$ cat src/rtl/static_control_bank_if.sv
`default_nettype none
// ============================================================================
// Module   : static_control_bank_if
// Purpose  : Host-side bus for the static control bank: wire-in data, the
//            three trigger-in pulses, readback select and the live outputs.
// Revision : 1.0  initial release
// ============================================================================
interface static_control_bank_if #(
  parameter int WIDTH  = 16,
  parameter int NCH    = 4,
  parameter int ADDR_W = 2
);
  logic [WIDTH-1:0]     din;
  logic [ADDR_W-1:0]    addr;
  logic                 stage_trig;
  logic                 apply_trig;
  logic                 clear_trig;
  logic [ADDR_W-1:0]    rd_addr;
  logic                 rd_shadow;
  logic [WIDTH-1:0]     rd_data;
  logic [NCH*WIDTH-1:0] dout;
  logic [NCH-1:0]       dirty;
  logic                 applied;
  logic [15:0]          apply_cnt;
  logic                 addr_err;

  // Host side: drives data, address and triggers, observes the bank.
  modport master (
    output din, addr, stage_trig, apply_trig, clear_trig, rd_addr, rd_shadow,
    input  rd_data, dout, dirty, applied, apply_cnt, addr_err
  );

  // Bank side.
  modport slave (
    input  din, addr, stage_trig, apply_trig, clear_trig, rd_addr, rd_shadow,
    output rd_data, dout, dirty, applied, apply_cnt, addr_err
  );
endinterface
`default_nettype wire

$ cat src/rtl/static_control_bank.sv
`default_nettype none
// ============================================================================
// Module   : static_control_bank
// Purpose  : NCH x WIDTH static control words. Host writes land in a shadow
//            bank; an apply trigger commits every dirty word to the live
//            outputs on one clock edge. Optional auto-apply latches through.
// Revision : 1.0  initial release
// ============================================================================
module static_control_bank #(
  parameter int               WIDTH      = 16,
  parameter int               NCH        = 4,
  parameter int               ADDR_W     = 2,
  parameter logic [WIDTH-1:0] RESET_VAL  = '0,
  parameter bit               AUTO_APPLY = 1'b0
) (
  input  wire logic             clk,
  input  wire logic             rst_n,
  static_control_bank_if.slave  bus
);

  // NCH widened by one bit so NCH == 2**ADDR_W still compares correctly.
  localparam logic [ADDR_W:0] NCH_W = (ADDR_W + 1)'(NCH);

  // Trigger history flops (zero after reset so a held trigger acts once).
  logic stage_trig_q, apply_trig_q, clear_trig_q;

  logic [WIDTH-1:0] shadow_q [NCH];
  logic [WIDTH-1:0] shadow_d [NCH];
  logic [WIDTH-1:0] live_q   [NCH];
  logic [WIDTH-1:0] live_d   [NCH];
  logic [NCH-1:0]   dirty_q,     dirty_d;
  logic             applied_q,   applied_d;
  logic [15:0]      apply_cnt_q, apply_cnt_d;
  logic             addr_err_q,  addr_err_d;
  logic [WIDTH-1:0] rd_data_q,   rd_data_d;

  logic stage_edge, apply_edge, clear_edge;
  logic stage_ok, rd_ok;

  assign stage_edge = bus.stage_trig & ~stage_trig_q;
  assign apply_edge = bus.apply_trig & ~apply_trig_q;
  assign clear_edge = bus.clear_trig & ~clear_trig_q;
  assign stage_ok   = ({1'b0, bus.addr}    < NCH_W);
  assign rd_ok      = ({1'b0, bus.rd_addr} < NCH_W);

  // Next-state: clear dominates; apply commits pre-write shadow, then stage writes.
  always_comb begin
    shadow_d    = shadow_q;
    live_d      = live_q;
    dirty_d     = dirty_q;
    applied_d   = 1'b0;
    apply_cnt_d = apply_cnt_q;
    addr_err_d  = addr_err_q;
    if (clear_edge) begin
      for (int i = 0; i < NCH; i++) begin
        shadow_d[i] = RESET_VAL;
        live_d[i]   = RESET_VAL;
      end
      dirty_d    = '0;
      addr_err_d = 1'b0;
    end else begin
      if (apply_edge) begin
        for (int i = 0; i < NCH; i++) begin
          if (dirty_q[i]) live_d[i] = shadow_q[i];
        end
        dirty_d     = '0;
        applied_d   = 1'b1;
        apply_cnt_d = apply_cnt_d + 16'd1;
      end
      if (stage_edge) begin
        if (stage_ok) begin
          shadow_d[bus.addr] = bus.din;
          if (AUTO_APPLY) begin
            // Latch-through: the word goes live now and never becomes dirty.
            live_d[bus.addr]  = bus.din;
            dirty_d[bus.addr] = 1'b0;
            applied_d         = 1'b1;
            apply_cnt_d       = apply_cnt_d + 16'd1;
          end else begin
            dirty_d[bus.addr] = 1'b1;
          end
        end else begin
          addr_err_d = 1'b1;
        end
      end
    end
  end

  // Readback samples the banks as they stand before this edge's updates.
  always_comb begin
    rd_data_d = '0;
    if (rd_ok) begin
      rd_data_d = bus.rd_shadow ? shadow_q[bus.rd_addr] : live_q[bus.rd_addr];
    end
  end

  // State registers with synchronous active-low reset.
  always_ff @(posedge clk) begin
    if (!rst_n) begin
      for (int i = 0; i < NCH; i++) begin
        shadow_q[i] <= RESET_VAL;
        live_q[i]   <= RESET_VAL;
      end
      dirty_q      <= '0;
      applied_q    <= 1'b0;
      apply_cnt_q  <= 16'd0;
      addr_err_q   <= 1'b0;
      rd_data_q    <= '0;
      stage_trig_q <= 1'b0;
      apply_trig_q <= 1'b0;
      clear_trig_q <= 1'b0;
    end else begin
      shadow_q     <= shadow_d;
      live_q       <= live_d;
      dirty_q      <= dirty_d;
      applied_q    <= applied_d;
      apply_cnt_q  <= apply_cnt_d;
      addr_err_q   <= addr_err_d;
      rd_data_q    <= rd_data_d;
      stage_trig_q <= bus.stage_trig;
      apply_trig_q <= bus.apply_trig;
      clear_trig_q <= bus.clear_trig;
    end
  end

  for (genvar g = 0; g < NCH; g++) begin : g_dout
    assign bus.dout[g*WIDTH +: WIDTH] = live_q[g];
  end

  assign bus.dirty     = dirty_q;
  assign bus.applied   = applied_q;
  assign bus.apply_cnt = apply_cnt_q;
  assign bus.addr_err  = addr_err_q;
  assign bus.rd_data   = rd_data_q;

endmodule
`default_nettype wire

$ cat src/flat_wrapper.sv
// flat-port wrapper written by rule: the top's interface ports become plain ports
module static_control_bank_flat 
#(
  parameter int               WIDTH      = 16,
  parameter int               NCH        = 4,
  parameter int               ADDR_W     = 2,
  parameter logic [WIDTH-1:0] RESET_VAL  = '0,
  parameter bit               AUTO_APPLY = 1'b0
)
  (clk, rst_n, bus_din, bus_addr, bus_stage_trig, bus_apply_trig, bus_clear_trig, bus_rd_addr, bus_rd_shadow, bus_rd_data, bus_dout, bus_dirty, bus_applied, bus_apply_cnt, bus_addr_err);
  static_control_bank_if #(.WIDTH(WIDTH), .NCH(NCH), .ADDR_W(ADDR_W)) bus_i ();
  input  wire logic clk;
  input  wire logic rst_n;
  input wire logic [$bits(bus_i.din)-1:0] bus_din;
  input wire logic [$bits(bus_i.addr)-1:0] bus_addr;
  input wire logic [$bits(bus_i.stage_trig)-1:0] bus_stage_trig;
  input wire logic [$bits(bus_i.apply_trig)-1:0] bus_apply_trig;
  input wire logic [$bits(bus_i.clear_trig)-1:0] bus_clear_trig;
  input wire logic [$bits(bus_i.rd_addr)-1:0] bus_rd_addr;
  input wire logic [$bits(bus_i.rd_shadow)-1:0] bus_rd_shadow;
  output wire logic [$bits(bus_i.rd_data)-1:0] bus_rd_data;
  output wire logic [$bits(bus_i.dout)-1:0] bus_dout;
  output wire logic [$bits(bus_i.dirty)-1:0] bus_dirty;
  output wire logic [$bits(bus_i.applied)-1:0] bus_applied;
  output wire logic [$bits(bus_i.apply_cnt)-1:0] bus_apply_cnt;
  output wire logic [$bits(bus_i.addr_err)-1:0] bus_addr_err;
  assign bus_i.din = bus_din;
  assign bus_i.addr = bus_addr;
  assign bus_i.stage_trig = bus_stage_trig;
  assign bus_i.apply_trig = bus_apply_trig;
  assign bus_i.clear_trig = bus_clear_trig;
  assign bus_i.rd_addr = bus_rd_addr;
  assign bus_i.rd_shadow = bus_rd_shadow;
  assign bus_rd_data = bus_i.rd_data;
  assign bus_dout = bus_i.dout;
  assign bus_dirty = bus_i.dirty;
  assign bus_applied = bus_i.applied;
  assign bus_apply_cnt = bus_i.apply_cnt;
  assign bus_addr_err = bus_i.addr_err;
  static_control_bank #(.WIDTH(WIDTH), .NCH(NCH), .ADDR_W(ADDR_W), .RESET_VAL(RESET_VAL), .AUTO_APPLY(AUTO_APPLY)) u_core (.clk(clk), .rst_n(rst_n), .bus(bus_i));
endmodule
$ cat config.mk
export PLATFORM = asap7
export DESIGN_NAME = static_control_bank_flat
export DESIGN_NICKNAME = d
export VERILOG_FILES = /design/src/rtl/static_control_bank_if.sv /design/src/rtl/static_control_bank.sv /design/src/flat_wrapper.sv
export SDC_FILE = /design/constraint.sdc
export NUM_CORES = 1
export LEC_CHECK = 0
export BUFFER_PORTS_ARGS = -buffer_cell BUFx2_ASAP7_75t_R
export CORE_MARGIN = 1.2
export CORE_UTILIZATION = 59
export CORNER = TC
export CTS_BUF_LIST = BUFx16f_ASAP7_75t_R
export DETAILED_ROUTE_END_ITERATION = 8
export PLACE_DENSITY_LB_ADDON = 0.2
export SLEW_MARGIN = 5
export SYNTH_ARGS = -nofsm -noshare
export SYNTH_HDL_FRONTEND = slang
export SYNTH_SLANG_ARGS = --single-unit
$ cat constraint.sdc
# times in ps, capacitances in fF
create_clock -name clk -period 440 [get_ports clk]
set_input_delay 66 -clock clk [delete_from_list [all_inputs] [get_ports clk]]
set_output_delay 66 -clock clk [all_outputs]
set_load 1 [all_outputs]
# Yosys cells after proc, flatten, opt, wreduce, memory -nomap -nowiden
# Cells that the tools add are included.
[word_totals] ff_bits=168 latchBits=0 ram_bits=0 rom_bits=0 out_inout_bits=102 wordCells=56 n_memories=0
[classes] add_sub_neg=1 multipliers=0 n_div=0 n_lt_le_gt_ge=5 n_eq_ne=0 n_shift=0 mux=16 n_bitwise=11 n_reduce_logical=8
[ops] op="2-to-1 mux 16 bit" count=6
[ops] op="binary-select mux 16 bit (select 2 bit)" count=2
[ops] op="bitwise mux 64 bit" count=1
[ops] op="demux 16 bit (select 2 bit)" count=1
[ops] op="adder 16 x 1 -> 16 bit, second input constant" count=1
[ops] op="2-to-1 mux 4 bit" count=3
[ops] op="AND reduction 2 bit" count=5
[ops] op=">= comparator 3 bit, second input constant" count=2
[ops] op="NOT 2 -> 3 bit" count=2
[ops] op="NOT 1 bit" count=5
[ops] op="bitwise OR 4 bit" count=1
[ops] op="bitwise AND 1 bit" count=3
[ops] op="less-than comparator 2 x 3 -> 1 bit, second input constant" count=1
[ops] op="less-than comparator 3 x 1 -> 1 bit, second input constant" count=1
[ops] op="demux 1 bit (select 2 bit)" count=1
[ops] op=">= comparator 2 x 1 -> 1 bit, second input constant" count=1
[ops] op="logical AND 1 bit" count=2
[ops] op="2-to-1 mux 1 bit" count=2
[ops] op="OR reduction 2 bit" count=1

# Depth between registers and ports, before layout
# Gate-level depths: netlist of run 1.
[depth] ltp_word=6 ltp_mapped=7 depth_no_buf=5

# Least setup slack after synthesis of run 1
# No wires, ideal clock.
[synth_path] path_type="reg-to-reg" start="reg u_core.apply_cnt_q[1], in the netlist u_core.bus.apply_cnt[1]" end="reg u_core.apply_cnt_q[13], in the netlist u_core.bus.apply_cnt[13]" setup_ps=20.1 arrival_ps=262.9 slack_ps=157.0 path_stages_with_launch=7 cell_sequence="DFFHQNx1 OR4x1 OR3x1 BUFx6f OR5x2 OAI21x1 AND3x2"
[synth_between] elab_chain_len=1
[synth_lines] element="start: declaration" line="static_control_bank.sv:33" rtl="logic [15:0] apply_cnt_q, apply_cnt_d;"
[synth_lines] element="start signal: assignment" line="static_control_bank.sv:117" rtl="apply_cnt_q <= apply_cnt_d;"
[synth_lines] element="adder 16 x 1 -> 16 bit" line="static_control_bank.sv:68" rtl="apply_cnt_d = apply_cnt_d + 16'd1;"
# No other way between the ends.
# A chain may end at the register's enable or synchronous reset.

# Final worst setup path of run 1
# Ends and elaborated chain as after synthesis.

==> results.md, run 1 <==
* Port-buffer cells at 126
* Unrepaired setup endpoints after global routing: false
* Critical Path AT at approximately 350 ps
* Residual DRC at 0
* Netlist cell types at 22
* Full die area at 261 µm²
* Final setup viols at 0
* Nets at 1004
* Worst-path fanout max at 10
* Die Wd at 16.2 µm
* Worst setup startpoint: u_core.bus.apply_cnt[1]
* Crit end category: flop
* Clk root buf: BUFx16f
* Slew Viols, Final at 0
* Clk buf depth at 2
* Gpl congestion at a little under 0.6
* Hold WC Path Type: in2reg
* Max H-tree Level at 4
* Worst-Skew Late Latency at 60 ps
* Area delta synth->final at 14.2%
* DP HPWL at 1750 µm
* Sw Pwr at 0.266 mW
* # hold bufs at CTS at 0
* Worst slew margin at 47.7%
* Pre-antenna DRT Iters at 4
* Clock edge transition at the registers on the reported setup and hold paths at ~13 ps
* Post-synthesis sequential area ratio at 43.8%
* Worst endpoint required time at 484 ps
* Vias per Instance at 7.53
* Iter 0 DRT Violations at 255
* Clock sinks at 168
* Antenna cells at 0
* Power, Total at 1.07 mW
* Chip Height at around 16 µm
* Starting Density at between 60% and 70%
* Worst Tran Pin Value at around 170 ps
* Clk network pwr share at 47.6%
* Leak pwr at 126 nW
* Routed WL at 2420 µm
* GR Util All Layers at 11.0%
* Vias at ~8200
* Yosys warns at 1
* CTS Buf Count at 17
* Peak Freq at 3.31 GHz
* Startpoint Class: flop
* Core ar. at 185 µm²
* Vias in the first global route at around 6900
* Hold WS at 28.4 ps
* Switching Share at between 20% and 30%
* Max VDD drop at 3.65 mV
* Post-CTS Setup Repair Bufs at 0
* Reg2reg start: u_core.bus.apply_cnt[1]
* CTS tree: done
* Cells after synthesis at ~890
* Post-route clock period utilization at 68.7%
* Register bit total from synthesis at 168
* Share of layout cells above drive strength 1 at about two fifths
* Fillers at 991
* Max-Cap Viols at 0
* Routed len/inst at 2.22 µm
* Row count at 50
* Most common cell after layout, fill and taps aside: OA211x2
* Pin count of the biggest net entering global routing at 55
* Most frequent cells in the layout: OA211x2, DFFHQNx1, NAND2x1
* Combinational Power Share at 7.9%
* First-pass GRT wire length at 3710 µm
* Hold Violations, Final at 0
* Syn avg cell area at 0.125 µm²
* Cell Int Power at between 0.8 and 0.9 mW
* Min cycle time layout at 302 ps
* Setup TNS at 0 ps
* Antenna viol nets, final at 0
* Total congestion overflow at 0
* PD cells at roughly 8400 nW/µm²
* CP Class: reg2reg
* Number of I/O pins at approximately 130
* Hold path startpoint: bus_stage_trig
* Clock skew at 6.14 ps
* Multi-input logic area at a little over 50 µm²
* Status: finished, final reports clean
* Post-Syn Nets at a little over 900
* Post-CTS Resized at 0
* Seq pwr share at 44.5%
* Cell Area, Synth at 112 µm²
* Seq. cell area at 49.0 µm²
metal layers:
| metal | global-route usage (%) | part of all wire [%] | wire, µm |
|---|---|---|---|
| M2 | 30.0 | 43 | 1050 |
| M3 | 18.8 | 42 | 1020 |
| M6 | 0 | 0 | 0 |
| M7 | 0 | 0 | 0 |
| M5 | 2.76 | 3.2 | 78 |
| M4 | 2.87 | 11 | 270 |
sequential cells by signal (all words and copies together), names as in the netlist:
signal,count
u_core.bus.dout,64
u_core.shadow_q,64
u_core.bus.apply_cnt,16
u_core.bus.rd_data,16
u_core.bus.dirty,4
u_core.apply_trig_q,1
u_core.bus.applied,1
u_core.clear_trig_q,1
u_core.stage_trig_q,1
synthesized netlist by cell type:
cell type / instances / share of area [%]
OA211x2: 193 / 20
DFFHQNx1: 168 / 44
NAND2x1: 152 / 12
INVx1: 138 / 5.4
BUFx2: 73 / 4.8
AO21x1: 53 / 4.1
OR3x1: 43 / 3.4
NOR2x1: 24 / 1.9
AND2x2: 10 / 0.78
AND3x1: 7 / 0.55
OR2x2: 7 / 0.55
XNOR2x2: 5 / 0.72
AOI21x1: 4 / 0.42
OAI21x1: 4 / 0.42
AND3x2: 3 / 0.27
OR4x1: 2 / 0.18
BUFx6f: 1 / 0.13
NAND2x2: 1 / 0.13
OR5x1: 1 / 0.10
OR5x2: 1 / 0.12
TIELOx1: 1 / 0.039
XNOR2x1: 1 / 0.16
area by class of cell:
cell class	instances	share of cell area, %
clock buffer	18	4.52
clock inverter	13	1.54
inverter	138	4.73
multi-input combinational	511	40.1
sequential	168	38.4
tap	100	2.28
tie	1	0.0343
timing repair buffer	141	8.40
final timing paths:
path	end	slack [ps]	cells after the start
worst max-delay path	u_core.bus.apply_cnt[13]	138	5
worst min-delay path	u_core.stage_trig_q	28	2
worst max register to register	u_core.bus.apply_cnt[13]	138	5
worst min register to register	u_core.bus.apply_cnt[3]	72	2
worst max-delay path, cell delays in order, from the launching register on:
cell and delay [ps]:
DFFHQNx1 65, OR4x1 42, OR3x1 56, OR5x2 76, OAI21x1 17, AND3x2 29
logic make-up after synthesis:
kind of cell              synth area share, %
xor gates and xnor gates                0.874
buffers and inverters                    10.3
AOI/OAI and AO/OA                        25.1
DFF                                      43.8
other                                  0.0391
and+or+nand+nor                          19.8
power groups by stage:
stage                     combinational (mW)  sequential, mW  clock, mW
after floorplan                       0.0685           0.487          0
after global placement                0.0832           0.488          0
after detailed placement              0.0839           0.488          0
after CTS                             0.0845           0.476      0.511
after global routing                  0.0892           0.476      0.524
final                                 0.0848           0.476      0.510
through the flow:
| stage | cell area [µm²] | std cells | util [%] | setup WS (ps) |
|---|---|---|---|---|
| 2_1_floorplan | 112 | 892 | - | 157 |
| 3_5_place_dp | 120 | 1059 | 64.8 | 125 |
| 6_report | 128 | 1090 | 69.0 | 138 |
| 5_1_grt | 128 | 1090 | 69.0 | 130 |
| 4_1_cts | 128 | 1090 | 69.0 | 138 |
| 3_3_place_gp | 120 | 1059 | 64.8 | 129 |
Note: power is estimated with default switching activity, not from simulation.
==> run 2, diff against run 1 <==
--- a/config.mk
+++ b/config.mk
@@ -5,9 +5,10 @@
 export SDC_FILE = /design/constraint.sdc
 export NUM_CORES = 1
 export LEC_CHECK = 0
+export ABC_AREA = 1
 export BUFFER_PORTS_ARGS = -buffer_cell BUFx2_ASAP7_75t_R
 export CORE_MARGIN = 1.2
-export CORE_UTILIZATION = 59
+export CORE_UTILIZATION = 58
 export CORNER = TC
 export CTS_BUF_LIST = BUFx16f_ASAP7_75t_R
 export DETAILED_ROUTE_END_ITERATION = 8
==> constraint.sdc (replaced) <==
# times in ps, capacitances in fF
create_clock -name clk -period 283 [get_ports clk]
set_input_delay 42.45 -clock clk [delete_from_list [all_inputs] [get_ports clk]]
set_output_delay 42.45 -clock clk [all_outputs]
set_load 1 [all_outputs]
==> results.md, run 2 <==
* Status: finished, final reports clean
* Top-count cell post-synth: NAND2x1
* Register bit total from synthesis at 168
* CP peak stage delay at 69 ps
* Worst-path fanout max at 101
* WP buf/inv at 1
* First-pass GRT wire length at 4140 µm
* Unrepaired setup endpoints after global routing: false
* Crit end category: flop
* Min cycle time layout at 239 ps
* Hold WC Path Type: in2reg
* R2R setup slack at 44 ps
* # hold bufs at CTS at 0
* Nets at 1105
* Most used routing layer: M2
* Worst Tran Pin Value at 129 ps
* Most common cell after layout, fill and taps aside: NAND2x1
* Crit-path cells: NAND2x1, AND2x2, BUFx10, OA211x2
* Peak Freq at 4.19 GHz
* Synth area leaders: DFFHQNx1, NAND2x1, AO21x1
* Die Wd at 16.8 µm
* Post-synthesis sequential area ratio at 40.7%
* Ys async rst share at 0%
* Most frequent cells in the layout: NAND2x1, DFFHQNx1, BUFx2
* Routed len/inst at around 2.3 µm
* Clock edge transition at the registers on the reported setup and hold paths at 13 ps
* Cell taking the most area after synthesis: DFFHQNx1
* Worst-Skew Late Latency at 61 ps
* Setup TNS at 0 ps
* Slew Viols, Final at 0
* Dpl cells at 1164
* Full die area at 283 µm²
* Port-buffer cells at 126
* Starting Density at 59.7%
* Prevailing post-synth register cell: DFFHQNx1
* Cell Area, Synth at 120 µm²
* Max VDD drop at 5.47 mV
* Pre-antenna DRT Iters at 4
* Worst path slowest cell: OA211x2
* Total congestion overflow at 0
* Max-Cap Viols at 0
* Row count at 52
* Pin count of the biggest net entering global routing at 102
* Synth cell count leaders: NAND2x1, DFFHQNx1, INVx1
* Iter 0 DRT Violations at 256
* Number of I/O pins at 128
* Yosys warns at 1
* Post-layout instance count excluding filler cells at 1196
* Vias at 8566
* Residual DRC at 0
* CTS tree: done
* M4 Track Usage GR at about 3%
* Area delta synth->final at 13.0%
* Worst endpoint required time at 333 ps
* Leak pwr at 129 nW
* GR Util All Layers at 11.6%
* Routed WL at 2700 µm
* Clock sinks at 168
* Clk buf depth at 2
* Max H-tree Level at 4
* CP Class: reg2reg
* Post-Syn Nets at 1009
* Netlist cell types at 25
* CTS Buf Count at 17
* Global Route M3 Usage at ~22%
* Gpl congestion at between 0.5 and 0.6
* Share of layout cells above drive strength 1 at 30.3%
* Syn avg cell area at 0.123 µm²
* Antenna cells at 0
* Vias in the first global route at 7647
* Delay-heaviest family, CP: compound AO/OA/AOI/OAI gates
* Startpoint Class: flop
* Cells after synthesis at 983
* Post-route clock period utilization at 84.3%
* Post-CTS Setup Repair Bufs at 0
* Hold Violations, Final at 0
* Core ar. at approximately 200 µm²
* Fillers at 1110
* Clock skew at between 7 and 8 ps
* Share of the synthesized area in the top cell type at 40.7%
* Chip Height at 16.8 µm
* Post-CTS Resized at 0
* Antenna viol nets, final at 0
* Final setup viols at 0
* Critical Path AT at a little under 300 ps
* M2 Track Usage GR at 28.7%
* Worst slew margin at between 50 and 60%
* Clk root buf: BUFx16f
* DP HPWL at 1970 µm
* Vias per Instance at 7.16
* PD cells at 12800 nW/µm²
run 2: cell count changes after synthesis, sizes merged, moves of 7 or more:
cell	delta
OA211	-129
AND3	+85
NAND2	+59
AO21	+49
OR3	-43
OAI21	+36
AND2	+21
NOR2	+18
AOI21	+13
BUF	-8
OR2	-7
run 2: final cells by class:
cell class | count | area (µm²) | share of cell area, %
timing repair buffer | 143 | 11.1 | 8.14
inverter | 135 | 6.28 | 4.62
clock buffer | 21 | 6.74 | 4.95
sequential | 168 | 49.0 | 36.0
tie | 1 | 0.0437 | 0.0321
multi-input combinational | 613 | 59.0 | 43.4
clock inverter | 11 | 0.933 | 0.686
tap | 104 | 3.03 | 2.23
run 2: final timing paths:
kind	depth (start not counted)	start	to
worst max-delay path	4	u_core.clear_trig_q	u_core.bus.dout[57]
worst min-delay path	2	bus_stage_trig	u_core.stage_trig_q
worst max register to register	4	u_core.clear_trig_q	u_core.bus.dout[57]
worst min register to register	1	u_core.bus.apply_cnt[1]	u_core.bus.apply_cnt[1]
run 2: cells by family (layout without fill, tap and decap cells):
group / after synthesis / count (layout) / synth area share [%]
flops: 168 / 168 / 40.7
simple gates: 386 / 386 / 29.4
other cells: 1 / 1 / 0.0363
compound gates: 227 / 227 / 19.6
buf+inv: 201 / 310 / 10.3
run 2: per-stage QoR:
| step | hold slack [ps] | setup slack, ps | instance area (µm²) | total power [mW] | utilization (%) |
|---|---|---|---|---|---|
| final | 3.15 | 44.4 | 136 | 1.74 | 67.5 |
| after global routing | 2.51 | 34.1 | 136 | 1.77 | 67.5 |
| after CTS | 1.94 | 46.6 | 136 | 1.74 | 67.5 |
| after detailed placement | 65.4 | 40.4 | 128 | 0.920 | 63.7 |
| after global placement | 64.5 | 43.6 | 128 | 0.919 | 63.7 |
| after floorplan | 48.5 | 63.9 | 120 | 0.894 | - |
run 2: metal layers:
metal / up-vias / wire length (µm)
M1: 3344 / -
M2: 4598 / 1090
M3: 549 / 1270
M4: 75 / 276
M5: 0 / 64
M6: 0 / 0
M7: - / 0
run 2: worst register-to-register path, stage by stage, from the launching register on:
cell and delay (ps):
DFFHQNx1 52, NAND2x1 17, AND2x2 25, BUFx10 35, OA211x2 98
run 2: report_power, final:
group          internal [mW]  leakage (nW)  total, mW  switching (mW)
clock network          0.524          11.8      0.841           0.318
registers              0.730          37.0      0.744          0.0139
logic                 0.0641          80.5      0.159          0.0948
total                   1.32           129       1.74           0.426
